===== config.mk =====
export PLATFORM = asap7
export DESIGN_NAME = multicycle_ctrl
export DESIGN_NICKNAME = d
export VERILOG_FILES = /design/src/rtl/mips_pkg.sv /design/src/rtl/alu_decoder.sv /design/src/rtl/multicycle_ctrl.sv
export SDC_FILE = /design/constraint.sdc
export NUM_CORES = 1
export LEC_CHECK = 0
export BUFFER_PORTS_ARGS = -buffer_cell BUFx4_ASAP7_75t_R
export CAP_MARGIN = 10
export CELL_PAD_IN_SITES_DETAIL_PLACEMENT = 2
export CELL_PAD_IN_SITES_GLOBAL_PLACEMENT = 2
export CORE_MARGIN = 2
export CORE_UTILIZATION = 37
export CORNER = BC
export CTS_CLUSTER_DIAMETER = 30
export DETAILED_ROUTE_END_ITERATION = 8
export GPL_TIMING_DRIVEN = 1
export PLACE_DENSITY = 0.84
export SLEW_MARGIN = 20
export SYNTH_ARGS = -nofsm -noshare
export SYNTH_HDL_FRONTEND = slang
export SYNTH_HIERARCHICAL = 1
export SYNTH_MINIMUM_KEEP_SIZE = 0
export SYNTH_SLANG_ARGS = --single-unit

===== constraint.sdc =====
# times in ps, capacitances in fF
create_clock -name CLK -period 560 [get_ports CLK]
set_input_delay 56 -clock CLK [delete_from_list [all_inputs] [get_ports CLK]]
set_output_delay 56 -clock CLK [all_outputs]
set_load 3 [all_outputs]

===== src/rtl/mips_pkg.sv =====
// Shared encodings for the multicycle MIPS control slice: FSM states, opcodes,
// funct codes and the datapath select encodings.
package mips_pkg;

    typedef enum logic [3:0] {
        S_FETCH, S_DECODE, S_MEMADR, S_MEMREAD, S_MEMWB, S_MEMWRITE,
        S_EXECUTE, S_ALUWB, S_BRANCH, S_ADDIEX, S_ADDIWB, S_JUMP
    } state_t;

    localparam logic [5:0] OP_RTYPE = 6'b000000;
    localparam logic [5:0] OP_LW    = 6'b100011;
    localparam logic [5:0] OP_SW    = 6'b101011;
    localparam logic [5:0] OP_BEQ   = 6'b000100;
    localparam logic [5:0] OP_ADDI  = 6'b001000;
    localparam logic [5:0] OP_J     = 6'b000010;

    localparam logic [5:0] FN_ADD = 6'b100000;
    localparam logic [5:0] FN_SUB = 6'b100010;
    localparam logic [5:0] FN_AND = 6'b100100;
    localparam logic [5:0] FN_OR  = 6'b100101;
    localparam logic [5:0] FN_SLT = 6'b101010;

    localparam logic [2:0] ALU_AND = 3'b000;
    localparam logic [2:0] ALU_OR  = 3'b001;
    localparam logic [2:0] ALU_ADD = 3'b010;
    localparam logic [2:0] ALU_SUB = 3'b110;
    localparam logic [2:0] ALU_SLT = 3'b111;

    localparam logic [1:0] ALUOP_ADD   = 2'b00;
    localparam logic [1:0] ALUOP_SUB   = 2'b01;
    localparam logic [1:0] ALUOP_FUNCT = 2'b10;

    localparam logic [1:0] SRCB_REG    = 2'b00;
    localparam logic [1:0] SRCB_FOUR   = 2'b01;
    localparam logic [1:0] SRCB_IMM    = 2'b10;
    localparam logic [1:0] SRCB_IMM_SH = 2'b11;

    localparam logic [1:0] PC_ALU    = 2'b00;
    localparam logic [1:0] PC_ALUOUT = 2'b01;
    localparam logic [1:0] PC_JUMP   = 2'b10;

endpackage


===== src/rtl/alu_decoder.sv =====
// Maps ALUOP and FUNCT to the ALU operation code and reports whether FUNCT
// names a supported R-type operation.
module alu_decoder
    import mips_pkg::*;
(
    input  logic [1:0] aluop,
    input  logic [5:0] funct,
    output logic [2:0] alu_control,
    output logic       funct_legal
);

    logic [2:0] funct_ctrl;

    always_comb begin
        funct_legal = 1'b1;
        funct_ctrl  = ALU_ADD;
        case (funct)
            FN_ADD:  funct_ctrl = ALU_ADD;
            FN_SUB:  funct_ctrl = ALU_SUB;
            FN_AND:  funct_ctrl = ALU_AND;
            FN_OR:   funct_ctrl = ALU_OR;
            FN_SLT:  funct_ctrl = ALU_SLT;
            default: funct_legal = 1'b0;
        endcase
    end

    always_comb begin
        case (aluop)
            ALUOP_SUB:   alu_control = ALU_SUB;
            ALUOP_FUNCT: alu_control = funct_ctrl;
            default:     alu_control = ALU_ADD;
        endcase
    end

endmodule


===== src/rtl/multicycle_ctrl.sv =====
// Multicycle MIPS control FSM: sequences the shared datapath, stalls on memory,
// counts retired instructions and keeps a sticky illegal-instruction flag.
module multicycle_ctrl
    import mips_pkg::*;
#(
    parameter int CNT_W = 32
) (
    input  logic             CLK,
    input  logic             RST,
    input  logic [5:0]       OP,
    input  logic [5:0]       FUNCT,
    input  logic             ZERO,
    input  logic             MEM_READY,
    output logic             IORD,
    output logic             MEMWRITE,
    output logic             IRWRITE,
    output logic             REGDST,
    output logic             MEM2REG,
    output logic             REGWRITE,
    output logic             ALUSRCA,
    output logic [1:0]       ALUSRCB,
    output logic [2:0]       ALU_CONTROL,
    output logic [1:0]       PCSRC,
    output logic             PCEN,
    output logic             ILLEGAL,
    output logic [CNT_W-1:0] RETIRED
);

    state_t     state, next;
    logic [1:0] aluop;
    logic       alu_on;
    logic [2:0] dec_ctrl;
    logic       funct_legal;
    logic       set_illegal, retire;

    // ALU op depends only on state, kept apart from the main decode to avoid a comb loop
    always_comb begin
        aluop  = ALUOP_ADD;
        alu_on = 1'b0;
        case (state)
            S_FETCH, S_DECODE, S_MEMADR, S_ADDIEX: alu_on = 1'b1;
            S_EXECUTE: begin alu_on = 1'b1; aluop = ALUOP_FUNCT; end
            S_BRANCH:  begin alu_on = 1'b1; aluop = ALUOP_SUB;   end
            default: ;
        endcase
    end

    alu_decoder u_alu_dec (
        .aluop       (aluop),
        .funct       (FUNCT),
        .alu_control (dec_ctrl),
        .funct_legal (funct_legal)
    );

    always_ff @(posedge CLK) begin
        if (RST) begin
            state   <= S_FETCH;
            ILLEGAL <= 1'b0;
            RETIRED <= '0;
        end else begin
            state <= next;
            if (set_illegal) ILLEGAL <= 1'b1;
            if (retire)      RETIRED <= RETIRED + CNT_W'(1);
        end
    end

    always_comb begin
        next        = state;
        IORD        = 1'b0;
        MEMWRITE    = 1'b0;
        IRWRITE     = 1'b0;
        REGDST      = 1'b0;
        MEM2REG     = 1'b0;
        REGWRITE    = 1'b0;
        ALUSRCA     = 1'b0;
        ALUSRCB     = SRCB_REG;
        ALU_CONTROL = 3'b000;
        PCSRC       = PC_ALU;
        PCEN        = 1'b0;
        set_illegal = 1'b0;
        retire      = 1'b0;
        // Reset cycle: everything quiet so an aborted instruction writes nothing
        if (!RST) begin
            if (alu_on) ALU_CONTROL = dec_ctrl;
            case (state)
                S_FETCH: begin
                    ALUSRCB = SRCB_FOUR;
                    IRWRITE = MEM_READY;
                    PCEN    = MEM_READY;
                    if (MEM_READY) next = S_DECODE;
                end
                S_DECODE: begin
                    ALUSRCB = SRCB_IMM_SH;
                    case (OP)
                        OP_LW, OP_SW: next = S_MEMADR;
                        OP_RTYPE:     next = S_EXECUTE;
                        OP_BEQ:       next = S_BRANCH;
                        OP_ADDI:      next = S_ADDIEX;
                        OP_J:         next = S_JUMP;
                        default: begin next = S_FETCH; set_illegal = 1'b1; end
                    endcase
                end
                S_MEMADR: begin
                    ALUSRCA = 1'b1;
                    ALUSRCB = SRCB_IMM;
                    next    = (OP == OP_SW) ? S_MEMWRITE : S_MEMREAD;
                end
                S_MEMREAD: begin
                    IORD = 1'b1;
                    if (MEM_READY) next = S_MEMWB;
                end
                S_MEMWB: begin
                    MEM2REG  = 1'b1;
                    REGWRITE = 1'b1;
                    retire   = 1'b1;
                    next     = S_FETCH;
                end
                S_MEMWRITE: begin
                    IORD     = 1'b1;
                    MEMWRITE = MEM_READY;
                    retire   = MEM_READY;
                    if (MEM_READY) next = S_FETCH;
                end
                S_EXECUTE: begin
                    ALUSRCA = 1'b1;
                    next    = S_ALUWB;
                end
                S_ALUWB: begin
                    REGDST      = 1'b1;
                    REGWRITE    = funct_legal;
                    retire      = funct_legal;
                    set_illegal = !funct_legal;
                    next        = S_FETCH;
                end
                S_BRANCH: begin
                    ALUSRCA = 1'b1;
                    PCSRC   = PC_ALUOUT;
                    PCEN    = ZERO;
                    retire  = 1'b1;
                    next    = S_FETCH;
                end
                S_ADDIEX: begin
                    ALUSRCA = 1'b1;
                    ALUSRCB = SRCB_IMM;
                    next    = S_ADDIWB;
                end
                S_ADDIWB: begin
                    REGWRITE = 1'b1;
                    retire   = 1'b1;
                    next     = S_FETCH;
                end
                S_JUMP: begin
                    PCSRC  = PC_JUMP;
                    PCEN   = 1'b1;
                    retire = 1'b1;
                    next   = S_FETCH;
                end
                default: next = S_FETCH;
            endcase
        end
    end

endmodule

===== asap7_excerpts/config.mk =====
# From asap7/config.mk (excerpt)
# The design's config.mk overrides what is set with ?=.
export DONT_USE_CELLS          = *x1p*_ASAP7* *xp*_ASAP7*
export DONT_USE_CELLS          += SDF* ICG*
export PLACE_DENSITY ?= 0.60
export MIN_ROUTING_LAYER       ?= M2
export MIN_CLK_ROUTING_LAYER   ?= M4
export MAX_ROUTING_LAYER       ?= M7

===== asap7_excerpts/tech.lef =====
# From asap7/lef/asap7_tech_1x_201209.lef (excerpt)
LAYER M1
  TYPE ROUTING ;
  DIRECTION VERTICAL ;
  PITCH 0.036 ;
  WIDTH 0.018 ;
END M1
LAYER M2
  TYPE ROUTING ;
  DIRECTION HORIZONTAL ;
  WIDTH 0.018 ;
  PITCH 0.045 0.036 ;
END M2
LAYER M3
  TYPE ROUTING ;
  DIRECTION VERTICAL ;
  PITCH 0.036 ;
  WIDTH 0.018 ;
END M3
LAYER M4
  TYPE ROUTING ;
  DIRECTION HORIZONTAL ;
  PITCH 0.048 ;
  WIDTH 0.024 ;
END M4
LAYER M5
  TYPE ROUTING ;
  DIRECTION VERTICAL ;
  PITCH 0.048 ;
  WIDTH 0.024 ;
END M5
LAYER M6
  TYPE ROUTING ;
  DIRECTION HORIZONTAL ;
  PITCH 0.064 ;
  WIDTH 0.032 ;
END M6
LAYER M7
  TYPE ROUTING ;
  DIRECTION VERTICAL ;
  PITCH 0.064 ;
  WIDTH 0.032 ;
  TYPE ROUTING ;
  DIRECTION VERTICAL ;
END M7
# From asap7/lef/asap7sc7p5t_28_R_1x_220121a.lef (excerpt)
SITE asap7sc7p5t
  CLASS CORE ;
  SIZE 0.054 BY 0.270 ;
END asap7sc7p5t

===== asap7_excerpts/setRC.tcl =====
# From asap7/setRC.tcl (excerpt)
# Resistance in kohm and capacitance in fF, per um of wire. Final timing uses extracted values instead.
set_layer_rc -layer M2 -resistance 4.62311E-02 -capacitance 1.84542E-01
set_layer_rc -layer M3 -resistance 3.63251E-02 -capacitance 1.53955E-01
set_layer_rc -layer M4 -resistance 2.03083E-02 -capacitance 1.89434E-01
set_layer_rc -layer M5 -resistance 1.93005E-02 -capacitance 1.71593E-01
set_layer_rc -layer M6 -resistance 1.18619E-02 -capacitance 1.76146E-01
set_layer_rc -layer M7 -resistance 1.25311E-02 -capacitance 1.47030E-01
set_wire_rc -signal -resistance 3.23151E-02 -capacitance 1.73323E-01
set_wire_rc -clock -resistance 5.13971E-02 -capacitance 1.44549E-01

===== asap7_excerpts/cells.lib =====
/* An excerpt, not the whole library; the values are those that the flow read. Cells: for some kinds
   of gate, the type with the most instances after synthesis of the first run. Some cells of the
   worst setup path after synthesis of the first run are included. Some of that path's arcs have
   their delay table, in full. The other tables are samples, cut to their first index points. Units
   and nominal conditions, the same in each file, are given once. Everything else is left out. */
/* asap7/lib/NLDM/asap7sc7p5t_AO_RVT_FF_nldm_211120.lib.gz */
library (asap7sc7p5t_AO_RVT_FF_nldm_211120) {
  delay_model : table_lookup;
  capacitive_load_unit (1,ff);
  leakage_power_unit : "1pW";
  time_unit : "1ps";
  voltage_unit : "1V";
  nom_temperature : 0;
  nom_voltage : 0.77;
  operating_conditions (PVT_0P77V_0C) {
    process : 1;
    temperature : 0;
    voltage : 0.77;
  }
  cell (AO21x1_ASAP7_75t_R) {
    area : 0.08748;
    leakage_power () {
      value : 82.0151;
    }
    pin (Y) {
      direction : output;
      function : "(A1 * A2) + (B)";
    }
    pin (A1) {
      direction : input;
      capacitance : 0.620008;
    }
    pin (A2) {
      direction : input;
      capacitance : 0.634173;
    }
    pin (B) {
      direction : input;
      capacitance : 0.634463;
    }
  }
}
/* asap7/lib/NLDM/asap7sc7p5t_INVBUF_RVT_FF_nldm_220122.lib.gz */
library (asap7sc7p5t_INVBUF_RVT_FF_nldm_211120) {
  cell (INVx1_ASAP7_75t_R) {
    area : 0.04374;
    leakage_power () {
      value : 32.6162;
    }
    pin (Y) {
      direction : output;
      function : "!A";
    }
    pin (A) {
      direction : input;
      capacitance : 0.683716;
    }
  }
}
/* asap7/lib/NLDM/asap7sc7p5t_OA_RVT_FF_nldm_211120.lib.gz */
library (asap7sc7p5t_OA_RVT_FF_nldm_211120) {
  lu_table_template (delay_template_7x7_x1) {
    variable_1 : input_net_transition;
    variable_2 : total_output_net_capacitance;
  }
  cell (OA211x2_ASAP7_75t_R) {
    area : 0.11664;
    pin (Y) {
      direction : output;
      function : "(A1 * B * C) + (A2 * B * C)";
      timing () {
        related_pin : "A1";
        timing_sense : positive_unate;
        timing_type : combinational;
        cell_rise (delay_template_7x7_x1) {
          index_1 ("5, 10, 20, 40, 80, 160, 320");
          index_2 ("1.44, 2.88, 5.76, 11.52, 23.04, 46.08, 92.16");
          values ( \
            "19.359, 22.2435, 27.0076, 35.3296, 50.8627, 81.2559, 141.809", \
            "20.7787, 23.5675, 28.3545, 36.6793, 52.2151, 82.6145, 143.169", \
            "23.5121, 26.3686, 31.1376, 39.4683, 55.003, 85.4034, 145.958", \
            "28.0014, 30.8976, 35.7234, 44.0786, 59.5893, 89.9978, 150.557", \
            "33.9644, 36.8678, 41.6748, 50.0743, 65.5818, 96.2303, 156.845", \
            "41.4382, 44.5349, 49.4355, 57.8493, 73.4317, 103.985, 165.014", \
            "50.4811, 53.9209, 59.2136, 67.7377, 83.2293, 113.633, 174.25" \
          );
        }
      }
    }
    pin (A1) {
      direction : input;
      capacitance : 0.541166;
    }
    pin (A2) {
      direction : input;
      capacitance : 0.570419;
    }
    pin (B) {
      direction : input;
      capacitance : 0.437017;
    }
    pin (C) {
      direction : input;
      capacitance : 0.447261;
    }
  }
}
/* asap7/lib/NLDM/asap7sc7p5t_SIMPLE_RVT_FF_nldm_211120.lib.gz */
library (asap7sc7p5t_SIMPLE_RVT_FF_nldm_250407) {
  lu_table_template (delay_template_7x7) {
    variable_1 : input_net_transition;
    variable_2 : total_output_net_capacitance;
  }
  power_lut_template (power_template_7x7) {
    variable_1 : input_transition_time;
    variable_2 : total_output_net_capacitance;
  }
  cell (AND2x2_ASAP7_75t_R) {
    area : 0.08748;
    pin (Y) {
      direction : output;
      function : "(A * B)";
      timing () {
        related_pin : "B";
        timing_sense : positive_unate;
        timing_type : combinational;
        cell_rise (delay_template_7x7) {
          index_1 ("5, 10, 20, 40, 80, 160, 320");
          index_2 ("1.44, 2.88, 5.76, 11.52, 23.04, 46.08, 92.16");
          values ( \
            "14.5526, 17.064, 21.3821, 29.3052, 44.6323, 75.0805, 135.871", \
            "16.0074, 18.5079, 22.8394, 30.7643, 46.0984, 76.553, 137.348", \
            "18.674, 21.1732, 25.5252, 33.439, 48.7714, 79.2408, 140.036", \
            "22.2, 24.7497, 29.1523, 37.1895, 52.5519, 83.0027, 143.811", \
            "26.787, 29.3834, 33.8191, 41.8233, 57.2419, 87.7866, 148.593", \
            "32.2677, 35.0826, 39.6322, 47.6557, 62.9111, 93.4601, 154.605", \
            "38.3376, 41.5458, 46.4652, 54.6509, 69.957, 100.328, 161.188" \
          );
        }
      }
    }
    pin (A) {
      direction : input;
      capacitance : 0.565527;
    }
    pin (B) {
      direction : input;
      capacitance : 0.577011;
    }
  }
  cell (AND3x1_ASAP7_75t_R) {
    area : 0.08748;
    cell_leakage_power : 64.4823;
    leakage_power () {
      value : 64.4823;
    }
    pin (Y) {
      direction : output;
      function : "(A * B * C)";
      internal_power () {
        related_pin : "C";
        rise_power (power_template_7x7) {
          index_1 ("5, 10, 20");
          index_2 ("0.72, 1.44");
          values ( \
            "0.362125, 0.371959", \
            "0.351447, 0.361175", \
            "0.34154, 0.347904" \
          );
        }
      }
    }
    pin (A) {
      direction : input;
      capacitance : 0.653322;
    }
    pin (B) {
      direction : input;
      capacitance : 0.612447;
    }
    pin (C) {
      direction : input;
      capacitance : 0.645417;
    }
  }
  cell (OR4x1_ASAP7_75t_R) {
    area : 0.10206;
    cell_leakage_power : 68.2901;
    leakage_power () {
      value : 68.2901;
    }
    pin (Y) {
      direction : output;
      function : "(A) + (B) + (C) + (D)";
    }
    pin (A) {
      direction : input;
      capacitance : 0.65693;
    }
    pin (B) {
      direction : input;
      capacitance : 0.613645;
    }
    pin (C) {
      direction : input;
      capacitance : 0.612334;
    }
    pin (D) {
      direction : input;
      capacitance : 0.630443;
    }
  }
}
/* asap7/lib/NLDM/asap7sc7p5t_SEQ_RVT_FF_nldm_220123.lib */
library (asap7sc7p5t_SEQ_RVT_FF_nldm_220123) {
  power_lut_template (passive_power_template_7x1) {
    variable_1 : input_transition_time;
  }
  cell (DFFHQNx1_ASAP7_75t_R) {
    area : 0.2916;
    leakage_power () {
      value : 150.698;
    }
    pin (QN) {
      direction : output;
      function : "IQN";
    }
    pin (CLK) {
      direction : input;
      capacitance : 0.52201;
      internal_power () {
        when : "(!D * !QN)";
        fall_power (passive_power_template_7x1) {
          index_1 ("5, 10");
          values ( \
            "0.729938, 0.724046" \
          );
        }
      }
    }
    pin (D) {
      direction : input;
      capacitance : 0.62135;
    }
    ff (IQN,IQNN) {
      clocked_on : "CLK";
      next_state : "!D";
    }
  }
}

# ---- Use of the excerpt's cells after synthesis of the first run
# cell count area_um2
set synth_cell_usage {}
lappend synth_cell_usage {INVx1 49 2.143}
lappend synth_cell_usage {DFFHQNx1 37 10.789}
lappend synth_cell_usage {AND3x1 25 2.187}
lappend synth_cell_usage {AND2x2 18 1.575}
lappend synth_cell_usage {OR4x1 17 1.735}
lappend synth_cell_usage {AO21x1 15 1.312}
lappend synth_cell_usage {OA211x2 10 1.166}
lappend synth_cell_usage {{types not in the excerpt (31)} 146 16.228}
lappend synth_cell_usage {{all cells} 317 37.135}

# ---- Slew, load and delay along the worst setup path after synthesis of the first run
# Ideal clock, no wire load.
dict set report synth_launch {
  kind {input port to flip-flop}
  port_arrival_ps 56.0
}
# cell arc edges input_transition_ps load_fF cell_delay_ps
set synth_path_arcs {}
lappend synth_path_arcs {INVx1 {A to Y} {fall to rise} 0.0 1.70 6.1}
lappend synth_path_arcs {OA211x2 {A1 to Y} {rise to rise} 11.0 0.45 19.1}
lappend synth_path_arcs {OA211x2 {C to Y} {rise to rise} 7.2 1.30 20.2}
lappend synth_path_arcs {AND4x1 {C to Y} {rise to rise} 9.8 1.06 23.3}
lappend synth_path_arcs {AOI211x1 {C to Y} {rise to fall} 12.8 3.53 15.1}
lappend synth_path_arcs {BUFx3 {A to Y} {fall to fall} 41.5 9.70 29.6}
lappend synth_path_arcs {AOI21x1 {A1 to Y} {fall to rise} 19.9 6.60 25.8}
lappend synth_path_arcs {XNOR2x2 {B to Y} {rise to rise} 43.1 0.58 27.0}
lappend synth_path_arcs {AND2x2 {B to Y} {rise to rise} 7.3 0.62 13.8}
dict set report synth_capture {
  arrival_ps 236.2
  t_required_ps 545.0
  slack_ps 308.8
}

==> results of run 1 <==
power by group:
group / internal [mW] / switching, mW
clock: 0.0186 / 0.0326
combinational: 0.0228 / 0.0222
sequential: 0.102 / 0.00481
total: 0.143 / 0.0596
worst max-delay path, stage by stage, from the launching register on:
cell and delay [ps]:
DFFHQNx1 67, INVx1 36, AND2x2 26, AOI211x1 71, NOR2x1 17, BUFx4 25
registers in the layout (all words and copies together) (netlist names):
name,count
state,4
RETIRED,32
ILLEGAL,1
layout make-up:
type	count	area share (%)
well taps	72	4.703
multi-input cells	210	50.29
repair buffers	63	14.40
clock buffers	7	1.241
inverters	52	5.193
flip-flops and latches	37	24.17
placed cells by master, fill, tap and decap left out, types with 2 or more instances in the layout:
| cell type | netlist | layout |
|---|---|---|
| AND2x2 | 18 | 18 |
| AND2x4 | 2 | 2 |
| AND3x1 | 25 | 25 |
| AND3x2 | 2 | 2 |
| AND4x1 | 7 | 7 |
| AND5x1 | 2 | 2 |
| AO21x1 | 15 | 15 |
| AO221x1 | 2 | 2 |
| AO31x2 | 2 | 2 |
| AOI211x1 | 7 | 7 |
| AOI21x1 | 9 | 9 |
| BUFx2 | 12 | 6 |
| BUFx4 | 0 | 63 |
| DFFHQNx1 | 37 | 37 |
| INVx1 | 49 | 49 |
| INVx2 | 3 | 3 |
| NAND2x1 | 11 | 11 |
| NOR2x1 | 15 | 15 |
| NOR3x1 | 2 | 2 |
| OA211x2 | 10 | 10 |
| OA21x2 | 8 | 8 |
| OAI21x1 | 12 | 12 |
| OR2x2 | 7 | 7 |
| OR3x1 | 14 | 14 |
| OR4x1 | 17 | 17 |
| OR5x1 | 5 | 5 |
| XNOR2x2 | 8 | 8 |
synthesized netlist by cell type, drive strengths merged, types with 10 or more instances:
master,number
OAI21,12
AND2,20
NOR2,16
INV,52
AO21,16
OR4,18
DFFHQN,37
BUF,18
NAND2,11
OA211,10
AND3,27
OR3,15
logic make-up (layout without fill, tap and decap cells):
kind of cell	after synthesis	in the layout	synth area share (%)
AND/OR/NAND/NOR	131	131	33.49
buffers and inverters	70	122	10.48
AO/OA/AOI/OAI	69	69	22.61
flip-flops	37	37	29.05
XOR/XNOR	10	10	4.358
layer usage:
layer	routed length, um	global-route usage (%)	vias up	part of all wire, %
M6	0	0	0	0
M4	94	3.038	29	10
M1	-	-	1195	-
M2	359	11.36	1612	39
M3	436	11.43	126	48
M7	0	0	-	0
M5	26	1.565	0	2.8
path summary, 6_finish.rpt:
| check | depth (start not counted) | to |
|---|---|---|
| max | 5 | REGWRITE |
| min | 2 | RETIRED[28]$_SDFFE_PP0P_ |
| max reg2reg | 6 | RETIRED[24]$_SDFFE_PP0P_ |
| min reg2reg | 2 | ILLEGAL$_SDFFE_PP0P_ |
metrics by stage:
stage	setup WS, ps	cells	instance area (um^2)	hold slack (ps)
floorplan	308.8	317	37.14	47.17
global placement	224.3	434	44.09	48.62
detailed placement	222.8	434	44.09	48.46
CTS	219.7	441	44.64	37.06
global route	208.9	441	44.64	37.25
finish	221.6	441	44.64	37.92
==> results.tsv, run 1 <==
metric	value	unit
status	complete, no violations	
diodes	0	
p_leak	28.68	nW
min_path_type	in -> reg	
postCtsResizedCells	0	
slew_viol_final	0	
finalPower	202.8	uW
h-tree-depth	2	
io_buffer_count	63	
insertion_delay	39	ps
path_clk_slew	25	ps
irDropWorstVdd	1.160	mV
vias	2962	
drt_first_pass_iters	2	
grt_pass1_vias	2964	
ys.flop_type	DFFHQNx1	
seq_area	10.79	um^2
r2r_slack	240	ps
dpl.hpwl	719.4	um
core	96.58	um^2
dr.first_iter.drc_count	42	
setup_violations	0	
path_class	reg -> out	
max-slew-margin-rel	41.56	%
grt-ovfl-total	0	
synth_cell_types	38	
yosys.area.top_type_share	29.05	%
rsz0062_at_grt	no	
ys.warnings.count	33	
fin_nets	385	
final_util	46.23	%
die_area	196.5	um^2
synthTopCellsByArea	DFFHQNx1 (29%), AND3x1 (5.9%), INVx1 (5.8%)	
area_growth	20.22	%
postCtsSetupBuffers	0	
endpoint_kind	output port	
fill_cells	672	
skew	3.705	ps
synth_area_leader_cell	DFFHQNx1	
cap_viol_max_count	0	
placementRows	36	
start_util	38.45	%
worstPathRequired	504	ps
grtUsageTotal	5.630	%
cp.arrival	282	ps
min_from	RST	
ios	64	
cts-root-buf	BUFx2	
die_h	14.02	um
synth_seq_cells	37	
wirelength	917	um
drive_gt1_share	37.40	%
post_drt_wl_per_cell	2.079	um
cp-start-kind	flop	
die_w	14.02	um
clock.fmax	2.955	GHz
cts.sinks	37	
r2r-start	state[2]$_SDFFE_PP0P_	
antenna_left	0	
fin_crit_sh	60.42	%
grt_first_pass_wirelength	1458	um
multi_input_area	22.45	um^2
cts_made_buffers	5	
crit_start	state[2]$_SDFFE_PP0P_	
power_density	4542	nW/um^2
drc	0	
clock_path_buffers	2	
finalSetupTns	0	ps
via_per_inst	6.717	
ctsHoldBuffers	0	
hold_violations	0	
syn_inst	317	
grt_max_degree	37	
postSynthAreaPerCell	0.1171	um^2
min_period	338.4	ps
synth.cell_area	37.14	um^2
cts_tree	done	
syn_nets	333	
cp_max_fo	14	
worstMarginPinSlew	187.0	ps
gp_congestion	0.5319	
synthArstFlopShare	0	%
ys_seq_area_share	29.05	%
No activity file was read; power rests on OpenSTA's default activity.
==> run 2, diff against run 1 <==
- CORE_UTILIZATION: 37 -> 31
- PLACE_DENSITY: 0.84 -> 0.75
- clock period: 560 -> 290 ps (I/O delays scaled with it)
==> run 2 against run 1 <==
  * Final cell count up 2.7%
  * First-iteration DRC count up 45%
  * Design area up 2.3%
  * Via count down 1.7%
  * Power up 120%
  * Critical path depth up 2
  * Sequential cell count unchanged
  * Combinational power up 97%
  * Core utilization down 6.3 points
  * Clock-buffer cell count unchanged
  * Worst setup slack worse by 210 ps
  * Critical path type unchanged
==> results.tsv, run 2 (same netlist as run 1, synthesis figures left out) <==
metric	value	unit	change
io_buffer_count	63		unchanged
cp_max_fo	11		-3
cts_made_buffers	5		unchanged
cap_viol_max_count	0		unchanged
area_growth	22.97	%	
dr.first_iter.drc_count	61		+45%
vias	2913		-1.7%
post_drt_wl_per_cell	2.075	um	-0.21%
regMostFlops	RETIRED		
ios	64		unchanged
post-route-cell-area	45.66	um^2	+2.3%
path_class	reg -> out		
drc	0		unchanged
fin_crit_sh	95.10	%	
largest_reg_flops	32		unchanged
grt_first_pass_wirelength	1505	um	+3.2%
cp.arrival	247	ps	-36 ps
cts-root-buf	BUFx4		
min_period	275.8	ps	
final_cell_mix	BUFx4 (68), INVx1 (49), DFFHQNx1 (37)		
drt_first_pass_iters	2		unchanged
hold_violations	0		unchanged
diodes	0		unchanged
via_per_inst	6.430		-4.3%
finalPower	441.3	uW	+120%
grt_max_degree	31		-16%
setup_violations	0		unchanged
placementRows	39		+8.3%
fin_ws	14.22	ps	-207.4 ps
endpoint_kind	output port		
drive_gt1_share	38.40	%	+1.0 points
wirelength	940	um	+2.5%
fin_nets	390		+1.3%
final_cells	453		+2.7%
final_common_cell	BUFx4		
hold_ws	7.839	ps	-30.08 ps
die_h	14.94	um	+6.6%
final_util	39.95	%	-6.3 points
die_w	14.94	um	+6.6%
worstPathRequired	261	ps	-243 ps
antenna_left	0		unchanged
cts.sinks	37		unchanged
die_area	223.3	um^2	+14%
crit_chain	AND2x4 > AND3x2 > INVx1 > AND4x2 > AO32x1 > AND2x2 > BUFx4		
skew	2.972	ps	-0.7326 ps
critPathMaxStageDelay	68	ps	-4 ps
power_density	9664	nW/um^2	+110%
top_regs	RETIRED: 32 flops, state: 4 flops, ILLEGAL: 1 flops		
start_util	32.49	%	-6.0 points
grt_pass1_vias	2989		+0.84%
wl_m3	440	um	+0.92%
grtUsageTotal	5.031	%	-0.60 points
grt-ovfl-total	0		unchanged
insertion_delay	43	ps	+4 ps
slowest_stage	DFFHQNx1		
h-tree-depth	2		unchanged
core	114.3	um^2	+18%
irDropWorstVdd	3.058	mV	+160%
rsz0062_at_grt	no		
cp-start-kind	flop		
gp_congestion	0.5156		-3.1%
postCtsResizedCells	0		unchanged
status	complete, no violations		
clock.fmax	3.626	GHz	
dpl_cell_area	44.70	um^2	+1.4%
cts_tree	done		
worstMarginPinSlew	76.27	ps	-110.8 ps
finalSetupTns	0	ps	unchanged
clock_path_buffers	2		unchanged
slew_viol_final	0		unchanged
path_clk_slew	19	ps	-6 ps
ctsHoldBuffers	0		unchanged
min_path_type	in -> reg		
place_inst	445		+2.5%
max-slew-margin-rel	76.17	%	+35 points
p_leak	29.79	nW	+3.9%
postCtsSetupBuffers	0		unchanged
dpl.hpwl	748.2	um	+4.0%
wl_m4	99	um	+5.3%
pre_cts_ws	38.97	ps	-183.8 ps
routedLengthm2	375	um	+4.5%
-- run 2: worst max-delay path, delay by kind of cell (launching register included) --
| family | cells | cell delay [ps] |
|---|---|---|
| buf+inv | 2 | 25 |
| flops | 1 | 68 |
| compound gates | 1 | 19 |
| simple gates | 4 | 90 |
-- run 2: final timing paths --
kind | slack (ps) | from | cells past startpoint | to
worst max-delay path | 14 | state[1]$_SDFFE_PP0P_ | 7 | ALU_CONTROL[2]
worst min register to register | 48 | ILLEGAL$_SDFFE_PP0P_ | 2 | ILLEGAL$_SDFFE_PP0P_
worst min-delay path | 8 | RST | 2 | state[2]$_SDFFE_PP0P_
worst max register to register | 42 | state[0]$_SDFFE_PP0P_ | 7 | RETIRED[23]$_SDFFE_PP0P_
-- run 2: metal layers --
| metal | share of wire [%] | vias to the layer above | GRT usage, % |
|---|---|---|---|
| M1 | - | 1206 | - |
| M2 | 40 | 1566 | 10.43 |
| M3 | 47 | 116 | 9.727 |
| M4 | 11 | 25 | 2.973 |
| M5 | 2.6 | 0 | 1.457 |
| M6 | 0 | 0 | 0 |
| M7 | 0 | - | 0 |
-- run 2: where the power goes --
group | switching [mW] | internal (mW)
clock network | 0.0721 | 0.0756
registers | 0.00812 | 0.197
logic | 0.0438 | 0.0447
total | 0.124 | 0.317
-- run 2: layout make-up --
cell class | count | area, um^2
inverters | 52 | 2.318
flip-flops and latches | 37 | 10.79
multi-input cells | 210 | 22.45
fillers | 725 | 68.63
repair buffers | 68 | 6.867
clock buffers | 7 | 0.8602
well taps | 78 | 2.274
clock inverters | 1 | 0.1021
